## src/rtl/reset_sequencer.sv

```systemverilog
// Staged reset release for one clock domain: waits for a stable "clock ready",
// then releases NUM_STAGES active-low resets in order, re-asserting all on loss.
module reset_sequencer #(
    parameter int NUM_STAGES    = 3,
    parameter int STAGE_DELAY   = 16,
    parameter int READY_TIMEOUT = 1024
) (
    input  logic                  clk,
    input  logic                  reset,
    input  logic                  ready_in,
    output logic [NUM_STAGES-1:0] rstn_out,
    output logic                  done,
    output logic                  timeout_err,
    output logic [7:0]            loss_count
);

    localparam int CNT_W = $clog2(STAGE_DELAY);
    localparam int TMO_W = $clog2(READY_TIMEOUT);
    localparam int REL_W = $clog2(NUM_STAGES * STAGE_DELAY);

    localparam logic [CNT_W-1:0] DLY_LAST = CNT_W'(STAGE_DELAY - 1);
    localparam logic [TMO_W-1:0] TMO_LAST = TMO_W'(READY_TIMEOUT - 1);
    localparam logic [REL_W-1:0] REL_LAST = REL_W'(NUM_STAGES * STAGE_DELAY - 1);

    typedef enum logic [1:0] {
        HOLD,
        WAIT_READY,
        RELEASE,
        RUN
    } state_e;

    state_e                  state_q, state_d;
    logic [1:0]              sync_q;
    logic [CNT_W-1:0]        hold_q, hold_d;
    logic [CNT_W-1:0]        stable_q, stable_d;
    logic [TMO_W-1:0]        tmo_q, tmo_d;
    logic [REL_W-1:0]        rel_q, rel_d;
    logic [NUM_STAGES-1:0]   rstn_q, rstn_d;
    logic                    done_q, done_d;
    logic                    timeout_q, timeout_d;
    logic [7:0]              loss_q, loss_d;
    logic                    ready_s;

    assign ready_s = sync_q[1];

    // NOTE: sequential state uses non-blocking assignments so every register
    // samples the pre-edge values, independent of statement order.
    always_ff @(posedge clk) begin
        if (reset) begin
            state_q   <= HOLD;
            sync_q    <= '0;
            hold_q    <= '0;
            stable_q  <= '0;
            tmo_q     <= '0;
            rel_q     <= '0;
            rstn_q    <= '0;
            done_q    <= 1'b0;
            timeout_q <= 1'b0;
            loss_q    <= '0;
        end else begin
            state_q   <= state_d;
            sync_q    <= {sync_q[0], ready_in};
            hold_q    <= hold_d;
            stable_q  <= stable_d;
            tmo_q     <= tmo_d;
            rel_q     <= rel_d;
            rstn_q    <= rstn_d;
            done_q    <= done_d;
            timeout_q <= timeout_d;
            loss_q    <= loss_d;
        end
    end

    // NOTE: every signal driven here gets a default first; a path that leaves
    // one unassigned would infer a latch.
    always_comb begin
        state_d   = state_q;
        hold_d    = hold_q;
        stable_d  = stable_q;
        tmo_d     = tmo_q;
        rel_d     = rel_q;
        rstn_d    = rstn_q;
        done_d    = done_q;
        timeout_d = timeout_q;
        loss_d    = loss_q;

        unique case (state_q)
            HOLD: begin
                if (hold_q == DLY_LAST) begin
                    state_d  = WAIT_READY;
                    hold_d   = '0;
                    stable_d = '0;
                    tmo_d    = '0;
                end else begin
                    hold_d = hold_q + CNT_W'(1);
                end
            end

            WAIT_READY: begin
                // Timeout counter parks at its last value so the flag stays set
                // without the counter wrapping.
                if (tmo_q == TMO_LAST) begin
                    timeout_d = 1'b1;
                end else begin
                    tmo_d = tmo_q + TMO_W'(1);
                end

                if (!ready_s) begin
                    stable_d = '0;
                end else if (stable_q == DLY_LAST) begin
                    state_d  = RELEASE;
                    stable_d = '0;
                    rel_d    = '0;
                end else begin
                    stable_d = stable_q + CNT_W'(1);
                end
            end

            RELEASE: begin
                if (!ready_s) begin
                    state_d  = HOLD;
                    hold_d   = '0;
                    stable_d = '0;
                    tmo_d    = '0;
                    rel_d    = '0;
                    rstn_d   = '0;
                    done_d   = 1'b0;
                end else begin
                    for (int i = 0; i < NUM_STAGES; i++) begin
                        if (rel_q == REL_W'((i + 1) * STAGE_DELAY - 1)) begin
                            rstn_d[i] = 1'b1;
                        end
                    end
                    if (rel_q == REL_LAST) begin
                        state_d = RUN;
                        done_d  = 1'b1;
                    end else begin
                        rel_d = rel_q + REL_W'(1);
                    end
                end
            end

            RUN: begin
                if (!ready_s) begin
                    state_d  = HOLD;
                    hold_d   = '0;
                    stable_d = '0;
                    tmo_d    = '0;
                    rel_d    = '0;
                    rstn_d   = '0;
                    done_d   = 1'b0;
                    if (loss_q != 8'hFF) begin
                        loss_d = loss_q + 8'd1;
                    end
                end
            end

            default: state_d = HOLD;
        endcase
    end

    assign rstn_out    = rstn_q;
    assign done        = done_q;
    assign timeout_err = timeout_q;
    assign loss_count  = loss_q;

endmodule

```

## config.mk

```make
export PLATFORM = asap7
export DESIGN_NAME = reset_sequencer
export DESIGN_NICKNAME = d
export VERILOG_FILES = /design/src/rtl/reset_sequencer.sv
export SDC_FILE = /design/constraint.sdc
export NUM_CORES = 1
export LEC_CHECK = 0
export BUFFER_PORTS_ARGS = -buffer_cell BUFx2_ASAP7_75t_R
export CAP_MARGIN = 20
export CORE_MARGIN = 2
export CORE_UTILIZATION = 35
export CORNER = BC
export CTS_CLUSTER_SIZE = 40
export DETAILED_ROUTE_END_ITERATION = 8
export HOLD_SLACK_MARGIN = 5.0
export PLACE_DENSITY_LB_ADDON = 0.15
export SYNTH_ARGS = -nofsm -noshare
export SYNTH_HDL_FRONTEND = slang
export SYNTH_SLANG_ARGS = --single-unit
```

## constraint.sdc

```tcl
# times in ps, capacitances in fF
create_clock -name clk -period 470 [get_ports clk]
set_clock_uncertainty 15 [all_clocks]
set_input_delay 94 -clock clk [delete_from_list [all_inputs] [get_ports clk]]
set_output_delay 94 -clock clk [all_outputs]
set_load 1 [all_outputs]
```

==> metrics.md, run 1 <==
| Metric | Value |
|---|---|
| Status | finished, final reports clean |
| Fmax | 4090 MHz |
| Commonest non-fill, non-tap cells in the layout | DFFHQNx1, INVx1, BUFx2 |
| Routed length per instance | 1.69 µm |
| Final critical-path required period | 244 ps |
| Die footprint | 175 µm² |
| Fin. Hold Viols | 0 |
| Maxcap violations | 0 |
| Io pins | 16 |
| DRT iter0 DRCs | 27 |
| RSZ-0062 raised after global routing | false |
| Largest net degree at the start of global routing | 24 |
| Adder-Cell Fraction of Synth Area | 0% |
| Ratio of cells with drive above 1 in the final layout | 24.6% |
| CTS sink cnt | 40 |
| Number of global-route vias before repair | 1,912 |
| Post-Syn Area | 29.9 µm² |
| Post-CTS setup buffer count | 0 |
| Synth-to-Final Area Change | 9.76% |
| Die W | between 10 and 15 µm |
| Gr ovfl total | 0 |
| DRC | 0 |
| Mapped Cells | between 200 and 250 |
| Detailed-route via count | 2,014 |
| Post-Layout Inst Area | 32.8 µm² |
| Port-buffer cells | 15 |
| Initial core utilization | between 30 and 40% |
| Antenna Violating Nets Remaining | 0 |
| FFs w/ async S/R, synth | 0% |
| Vias/cell | 6.33 |
| Part of the cycle the worst path needs | 52.0% |
| Post-CTS sizing | 0 |
| DPL Wire Length | ~380 µm |
| Clock Latency Late Sink | 40 ps |
| CTS buffer count | 5 |
| Clock Pin Slew Worst Setup and Hold Paths | approximately 27 ps |
| H-tree levels | 2 |
| Crit start category | register |
| Die Ht | 13.2 µm |
| Mapped Avg Cell Area | between 0.1 and 0.15 µm² |
| Hold-fix buffers, CTS | 0 |
| Distinct cells, synth | 31 |
| Fin nets | approximately 250 |
| Fill cells | 431 |
| Power Dens Cells | 9090 nW/µm² |
| First-pass GRT wire length | 897 µm |
| R2R depth | 5 |
| Clock buffer depth | 2 |
| Simple-Gate Fraction of Synth Area | 27.5% |
| TNS Setup | 0 ps |
| Pleak | 19.0 nW |
| Slew Limit Fails | 0 |
| Placement Cell Area | 32.1 µm² |
| Worst Max-Slew Pin Slew | approximately 120 ps |
| Commonest non-fill, non-tap cell in the layout | DFFHQNx1 |
| Global-route total usage across every layer | 3.85% |
| Fraction of synthesized cell area in xor and xnor cells | 1.61% |
| Worst Path Arrival | 264 ps |
| Compound-Gate Fraction of Synth Area | 24.2% |
| HP Class | reg2reg |
| CP Max Fanout | 18 |
| # placed instances | 310 |
| Top FF cell, synth | DFFHQNx1 |
| Worst path required time | 489 ps |
| Clock Tree Root | BUFx2 |
| N_diodes | 0 |
| CP Class | reg2reg |
| Yosys warnings | 1 |
| Setup-failing EPs final | 0 |
| Largest family of logic cells by synthesized area | simple AND/OR/NAND/NOR gates |
| Synth Register Bits | 40 |
| Row cnt | 33 |
| CTS tree | built |
| DRT Pass-1 Iters | 3 |
| Total wire length | 538 µm |
| Register area share after synthesis | 39.1% |
| Hold depth | 1 |
| Crit path capture type | register |
| VDD IR max | 1.70 mV |
| Final GP Congestion | 0.525 |
| Slew headroom | about three fifths |
| Post-Syn Nets | ~240 |
| Core area | 81.8 µm² |
| Final instance count without filler cells | 318 |
cell usage after synthesis, types with 3 or more instances:
cell	count	share of area, %
AND4x1	3	1.0
AO21x1	13	3.8
OA21x2	14	4.8
AOI21x1	14	5.5
AND3x1	10	2.9
OAI21x1	8	3.1
OR4x1	13	4.4
NAND2x1	10	2.9
XNOR2x2	3	1.6
AND2x2	12	3.5
DFFHQNx1	40	39
BUFx2	10	2.4
OR3x1	17	5.0
NOR2x1	13	3.8
OR5x1	3	1.2
INVx1	34	5.0
flip-flops by register name, indices dropped and copies added (netlist names), 2 cells and up:
register    flops
rel_q           6
state_q         2
sync_q          2
loss_count      8
rstn_out        2
tmo_q          10
hold_q          4
stable_q        4
path summary, 6_finish.rpt:
path,start,endpoint,slack [ps]
min,sync_q[0],sync_q[1],21
max,state_q[0],state_q[0],226
min reg2reg,sync_q[0],sync_q[1],21
max reg2reg,state_q[0],state_q[0],226
critical path, stage by stage, from the launching register on:
cell,delay [ps]
DFFHQNx1,84
INVx1,36
OR4x1,36
OAI22x1,22
AND4x1,26
OA21x2,16
power breakdown:
group | total [mW] | internal, mW | switching, mW
clock | 0.0671 | 0.0249 | 0.0422
sequential | 0.155 | 0.140 | 0.0146
combinational | 0.0760 | 0.0350 | 0.0411
layout make-up:
type | instances | area [µm²] | area share, %
inverter | 35 | 1.55 | 4.72
multi-input combinational | 154 | 15.9 | 48.6
sequential | 40 | 11.7 | 35.6
tap | 66 | 1.92 | 5.87
clock buffer | 8 | 0.627 | 1.91
timing repair buffer | 15 | 1.09 | 3.34
stage by stage:
step | hold slack (ps) | utilization (%) | worst slack (ps) | power, mW
after CTS | 21.4 | 40.1 | 224 | 0.300
after floorplan | 17.8 | - | 243 | 0.229
after global routing | 23.4 | 40.1 | 214 | 0.309
final | 20.8 | 40.1 | 226 | 0.298
after detailed placement | 20.0 | 39.3 | 181 | 0.236
after global placement | 20.8 | 39.3 | 183 | 0.236
metal layers:
layer | routed length (µm) | GRT usage, % | up-vias
M6 | 0 | 0 | 0
M7 | 0 | 0 | -
M3 | 261 | 7.62 | 64
M1 | - | - | 859
M2 | 236 | 8.48 | 1068
M5 | 14 | 1.25 | 0
M4 | 25 | 1.36 | 23
cell families after synthesis:
| family | Yosys count |
|---|---|
| flops | 40 |
| compound gates | 63 |
| buf+inv | 45 |
| simple gates | 88 |
| xor+xnor | 3 |
Power figures use the tool's default switching activity.
==> run 2: changes to the inputs <==
==> constraint.sdc (replaced) <==
# times in ps, capacitances in fF
create_clock -name clk -period 240 [get_ports clk]
set_clock_uncertainty 15 [all_clocks]
set_input_delay 48 -clock clk [delete_from_list [all_inputs] [get_ports clk]]
set_output_delay 48 -clock clk [all_outputs]
set_load 1 [all_outputs]
==> metrics.md, run 2 (synthesis gave the netlist of run 1 again) <==
| Metric | Value |
|---|---|
| H-tree levels | 2 (unchanged) |
| Worst Max-Slew Pin Slew | 78.8 ps (-44.5 ps) |
| HP Class | in2reg |
| CP Class | reg2reg |
| Place WS | 14.5 ps (-167 ps) |
| Gr ovfl total | 0 (unchanged) |
| Row cnt | 33 (unchanged) |
| Port-buffer cells | 15 (unchanged) |
| CTS buffer count | 5 (unchanged) |
| RSZ-0062 raised after global routing | false |
| CTS tree | built |
| Fin. Hold Viols | 0 (unchanged) |
| Detailed-route via count | 2,028 (+0.70%) |
| Number of global-route vias before repair | 1,890 (-1.2%) |
| Crit path capture type | register |
| Worst Path Arrival | 238 ps (-26 ps) |
| Utilization after layout | 40.9% (+0.78 points) |
| Clock Pin Slew Worst Setup and Hold Paths | 26 ps (about the same) |
| Post-CTS sizing | 0 (unchanged) |
| Final GP Congestion | 0.539 (+2.8%) |
| Switch share | 31.9% (-0.96 points) |
| Antenna Violating Nets Remaining | 0 (unchanged) |
| Setup-failing EPs final | 0 (unchanged) |
| Fmax | 4460 MHz (+9.1%) |
| Synth-to-Final Area Change | 11.9% |
| Vias/cell | 6.26 (-1.2%) |
| Top reg by flops | tmo_q |
| Largest net degree at the start of global routing | 18 (-25%) |
| Final critical-path required period | 224 ps (-20.3 ps) |
| Commonest non-fill, non-tap cell in the layout | DFFHQNx1 |
| TNS Setup | 0 ps (unchanged) |
| Crit start category | register |
| Switching power | 0.191 mW (+96%) |
| Max reg flops | 10 (unchanged) |
| Die W | 13.2 µm (unchanged) |
| Global-route total usage across every layer | 3.71% (-0.14 points) |
| N_diodes | 0 (unchanged) |
| Setup ws final | 15.9 ps (-210 ps) |
| Initial core utilization | 36.5% (unchanged) |
| Ratio of cells with drive above 1 in the final layout | 26.4% (+1.8 points) |
| Routed length per instance | 1.63 µm (-3.7%) |
| Combinational share of power | 27.5% (+2.0 points) |
| Part of the cycle the worst path needs | 93.4% (+41 points) |
| DRC | 0 (unchanged) |
| VDD IR max | 3.52 mV (+110%) |
| First-pass GRT wire length | 871 µm (-2.9%) |
| Clock buffer depth | 2 (unchanged) |
| DPL Wire Length | 385 µm (+0.23%) |
| Final instance count without filler cells | 324 (+1.9%) |
| Seq pwr share | 48.5% (-3.4 points) |
| Fin nets | 261 (+2.8%) |
| Pint | 0.409 mW (+100%) |
| Io pins | 16 (unchanged) |
| # placed instances | 316 (+1.9%) |
| Status | finished, final reports clean |
| Final Power | 0.600 mW (+100%) |
| CP Launch Point | tmo_q[0] |
| DRT Pass-1 Iters | 2 (-1) |
| Core area | 81.8 µm² (unchanged) |
| Clock Tree Root | BUFx2 |
| Clock network power share | 24.0% (+1.5 points) |
| Slew Limit Fails | 0 (unchanged) |
| CTS sink cnt | 40 (unchanged) |
| Clock Latency Late Sink | 40 ps (about the same) |
| Maxcap violations | 0 (unchanged) |
| Pleak | 19.8 nW (+4.1%) |
| Commonest non-fill, non-tap cells in the layout | DFFHQNx1, INVx1, BUFx2 |
| DRT iter0 DRCs | 42 (+56%) |
| FF-to-FF Start | tmo_q[0] |
| Power Dens Cells | 18,000 nW/µm² (+98%) |
| Worst Min Path Start | ready_in |
| Worst path required time | 254 ps (-236 ps) |
| Total wire length | 528 µm (-1.9%) |
| Die Ht | 13.2 µm (unchanged) |
| Post-CTS setup buffer count | 0 (unchanged) |
| Slew headroom | 75.4% (+14 points) |
| Die footprint | 175 µm² (unchanged) |
| CP Max Fanout | 7 (-11) |
[run 2: area by class of cell]
cell class              count  area (µm²)
clock buffers               7       0.671
fillers                   422        48.4
inverters                  35        1.55
multi-input cells         154        15.9
flip-flops and latches     40        11.7
well taps                  66        1.92
repair buffers             22        1.69
[run 2: critical path: stages, from the launching register on]
cell and delay [ps]:
DFFHQNx1 55, OR4x2 44, OR4x2 43, OA21x2 27, AO21x1 20, AOI21x1 8
[run 2: worst paths after layout]
kind	end	slack (ps)	cells past startpoint
max	tmo_q[7]	16	5
min	sync_q[0]	15	3
max reg2reg	tmo_q[7]	16	5
min reg2reg	sync_q[1]	19	1
[run 2: power groups by stage]
stage / combinational, mW / sequential, mW / clock [mW]
2_1_floorplan: 0.149 / 0.300 / 0
3_3_place_gp: 0.165 / 0.301 / 0
3_5_place_dp: 0.165 / 0.302 / 0
4_1_cts: 0.166 / 0.291 / 0.148
5_1_grt: 0.174 / 0.293 / 0.155
6_report: 0.165 / 0.291 / 0.144
[run 2: layer usage]
layer	wire length [µm]	track usage (%)	vias up
M1	-	-	872
M2	235	8.40	1083
M3	253	7.27	55
M4	27	1.36	18
M5	12	1.00	0
M6	0	0	0
M7	0	0	-
[run 2: repair_timing]
item | 4_1_cts | 5_1_grt
setup endpoints to repair | 0 | 0
hold buffers | 1 | 0
hold endpoints to repair | 1 | 0
[run 2: metrics by stage]
stage	cell area [µm²]	hold WS, ps
detailed placement	32.7	18.5
floorplan	29.9	17.8
global placement	32.7	18.0
finish	33.4	14.6
global route	33.4	12.1
CTS	33.4	13.3
==> run 3: changes to the inputs <==
--- a/config.mk
+++ b/config.mk
@@ -5,7 +5,7 @@
 export SDC_FILE = /design/constraint.sdc
 export NUM_CORES = 1
 export LEC_CHECK = 0
-export BUFFER_PORTS_ARGS = -buffer_cell BUFx2_ASAP7_75t_R
+export BUFFER_PORTS_ARGS = -buffer_cell BUFx4_ASAP7_75t_R
 export CAP_MARGIN = 20
 export CORE_MARGIN = 2
 export CORE_UTILIZATION = 35
==> metrics.md, run 3 (synthesis gave the netlist of run 1 again) <==
| Metric | Value |
|---|---|
| Ratio of cells with drive above 1 in the final layout | 26.6% (+0.28 points) |
| Clock Pin Slew Worst Setup and Hold Paths | 26 ps (about the same) |
| Post-CTS setup buffer count | 0 (unchanged) |
| Top reg by flops | tmo_q |
| CP Class | reg2reg |
| Number of global-route vias before repair | 1,901 (+0.58%) |
| Port-buffer cells | 15 (unchanged) |
| Fin nets | 261 (unchanged) |
| HP Class | in2reg |
| Io pins | 16 (unchanged) |
| Initial core utilization | 36.5% (unchanged) |
| CTS tree | built |
| Clock Tree Root | BUFx2 |
| Commonest non-fill, non-tap cell in the layout | DFFHQNx1 |
| VDD IR max | 2.90 mV (-18%) |
| Slew headroom | 80.7% (+5.3 points) |
| Status | finished, final reports clean |
| Pint | 0.400 mW (-2.2%) |
| CP Launch Point | tmo_q[1] |
| DRT Pass-1 Iters | 3 (+1) |
| Core area | 81.8 µm² (unchanged) |
| TNS Setup | 0 ps (unchanged) |
| Global-route total usage across every layer | 3.69% (-0.023 points) |
| DRC | 0 (unchanged) |
| Min Hold Slack | 8.84 ps (-5.81 ps) |
| Total wire length | 523 µm (-0.95%) |
| Clock network power share | 21.9% (-2.1 points) |
| Row cnt | 33 (unchanged) |
| Clock Latency Late Sink | 39 ps (about the same) |
| Seq pwr share | 49.4% (+0.9 points) |
| Die Ht | 13.2 µm (unchanged) |
| CTS buffer count | 5 (unchanged) |
| Largest net degree at the start of global routing | 18 (unchanged) |
| Fmax | 4640 MHz (+3.9%) |
| Power Dens Cells | 17,500 nW/µm² (-2.8%) |
| CP Max Fanout | 7 (unchanged) |
| Switch share | 32.3% (+0.43 points) |
| FF-to-FF Start | tmo_q[1] |
| Hold-fix buffers, CTS | 0 (-1) |
| Worst path required time | 255 ps (about the same) |
| First-pass GRT wire length | 868 µm (-0.34%) |
| Fill cells | 412 (-2.4%) |
| Worst Max-Slew Pin Slew | 61.7 ps (-17.1 ps) |
| Worst Path Arrival | 231 ps (-7 ps) |
| Part of the cycle the worst path needs | 89.9% (-3.5 points) |
| Crit start category | register |
| Final GP Congestion | 0.543 (+0.67%) |
| Max reg flops | 10 (unchanged) |
| Post-CTS sizing | 0 (unchanged) |
| Gr ovfl total | 0 (unchanged) |
| Die footprint | 175 µm² (unchanged) |
| DRT iter0 DRCs | 61 (+45%) |
| Antenna Violating Nets Remaining | 0 (unchanged) |
| Worst Min Path Start | ready_in |
| Maxcap violations | 0 (unchanged) |
| Setup-failing EPs final | 0 (unchanged) |
| Crit path capture type | register |
| H-tree levels | 2 (unchanged) |
| RSZ-0062 raised after global routing | false |
| Die W | 13.2 µm (unchanged) |
| Clock buffer depth | 2 (unchanged) |
| Routed length per instance | 1.61 µm (-1.3%) |
| DPL Wire Length | 384 µm (-0.18%) |
| Pleak | 20.3 nW (+2.7%) |
| CTS sink cnt | 40 (unchanged) |
| Final critical-path required period | 216 ps (-8.36 ps) |
| Combinational share of power | 28.7% (+1.2 points) |
| Synth-to-Final Area Change | 13.3% |
| Commonest non-fill, non-tap cells in the layout | DFFHQNx1, INVx1, OR3x1 |
| Vias/cell | 6.46 (+3.2%) |
| N_diodes | 0 (unchanged) |
| Slew Limit Fails | 0 (unchanged) |
| Fin. Hold Viols | 0 (unchanged) |
| Switching power | 0.191 mW (-0.25%) |
| Detailed-route via count | 2,100 (+3.6%) |
-- run 3: final timing paths --
path | end | slack, ps | cells past startpoint
max reg2reg | tmo_q[4] | 24 | 5
min reg2reg | sync_q[1] | 19 | 1
min | sync_q[0] | 9 | 2
max | tmo_q[4] | 24 | 5
-- run 3: area by class of cell --
type	count	area [µm²]	share of cell area (%)
inverters	35	1.55	4.57
flip-flops and latches	40	11.7	34.5
clock buffers	8	0.627	1.85
multi-input cells	154	15.9	47.1
well taps	66	1.92	5.69
repair buffers	22	2.14	6.34
-- run 3: worst max-delay path: stages, from the launching register on --
cell and delay, ps:
DFFHQNx1 49, OR4x2 42, OR4x2 43, OA21x2 27, AO21x1 20, AOI21x1 8
-- run 3: through the flow --
stage / std cells / setup WS, ps / total power [mW] / instance area [µm²] / util [%]
after floorplan: 239 / 23.3 / 0.449 / 29.9 / -
after global placement: 317 / 24.1 / 0.472 / 33.2 / 40.6
after detailed placement: 317 / 21.8 / 0.472 / 33.2 / 40.6
after CTS: 325 / 24.2 / 0.595 / 33.8 / 41.4
after global routing: 325 / 18.0 / 0.613 / 33.8 / 41.4
final: 325 / 24.3 / 0.591 / 33.8 / 41.4
-- run 3: power by group through the flow --
stage               clock network [mW]  registers, mW  logic (mW)
CTS                              0.133          0.292       0.171
global route                     0.141          0.293       0.179
finish                           0.129          0.292       0.169
detailed placement                   0          0.302       0.171
global placement                     0          0.302       0.170
floorplan                            0          0.300       0.149
-- run 3: layer usage --
metal,track usage (%),vias up,routed length [µm]
M2,8.32,1120,224
M5,1.14,0,12
M4,1.34,19,34
M6,0,0,0
M3,7.15,88,252
M1,-,873,-
M7,0,-,0
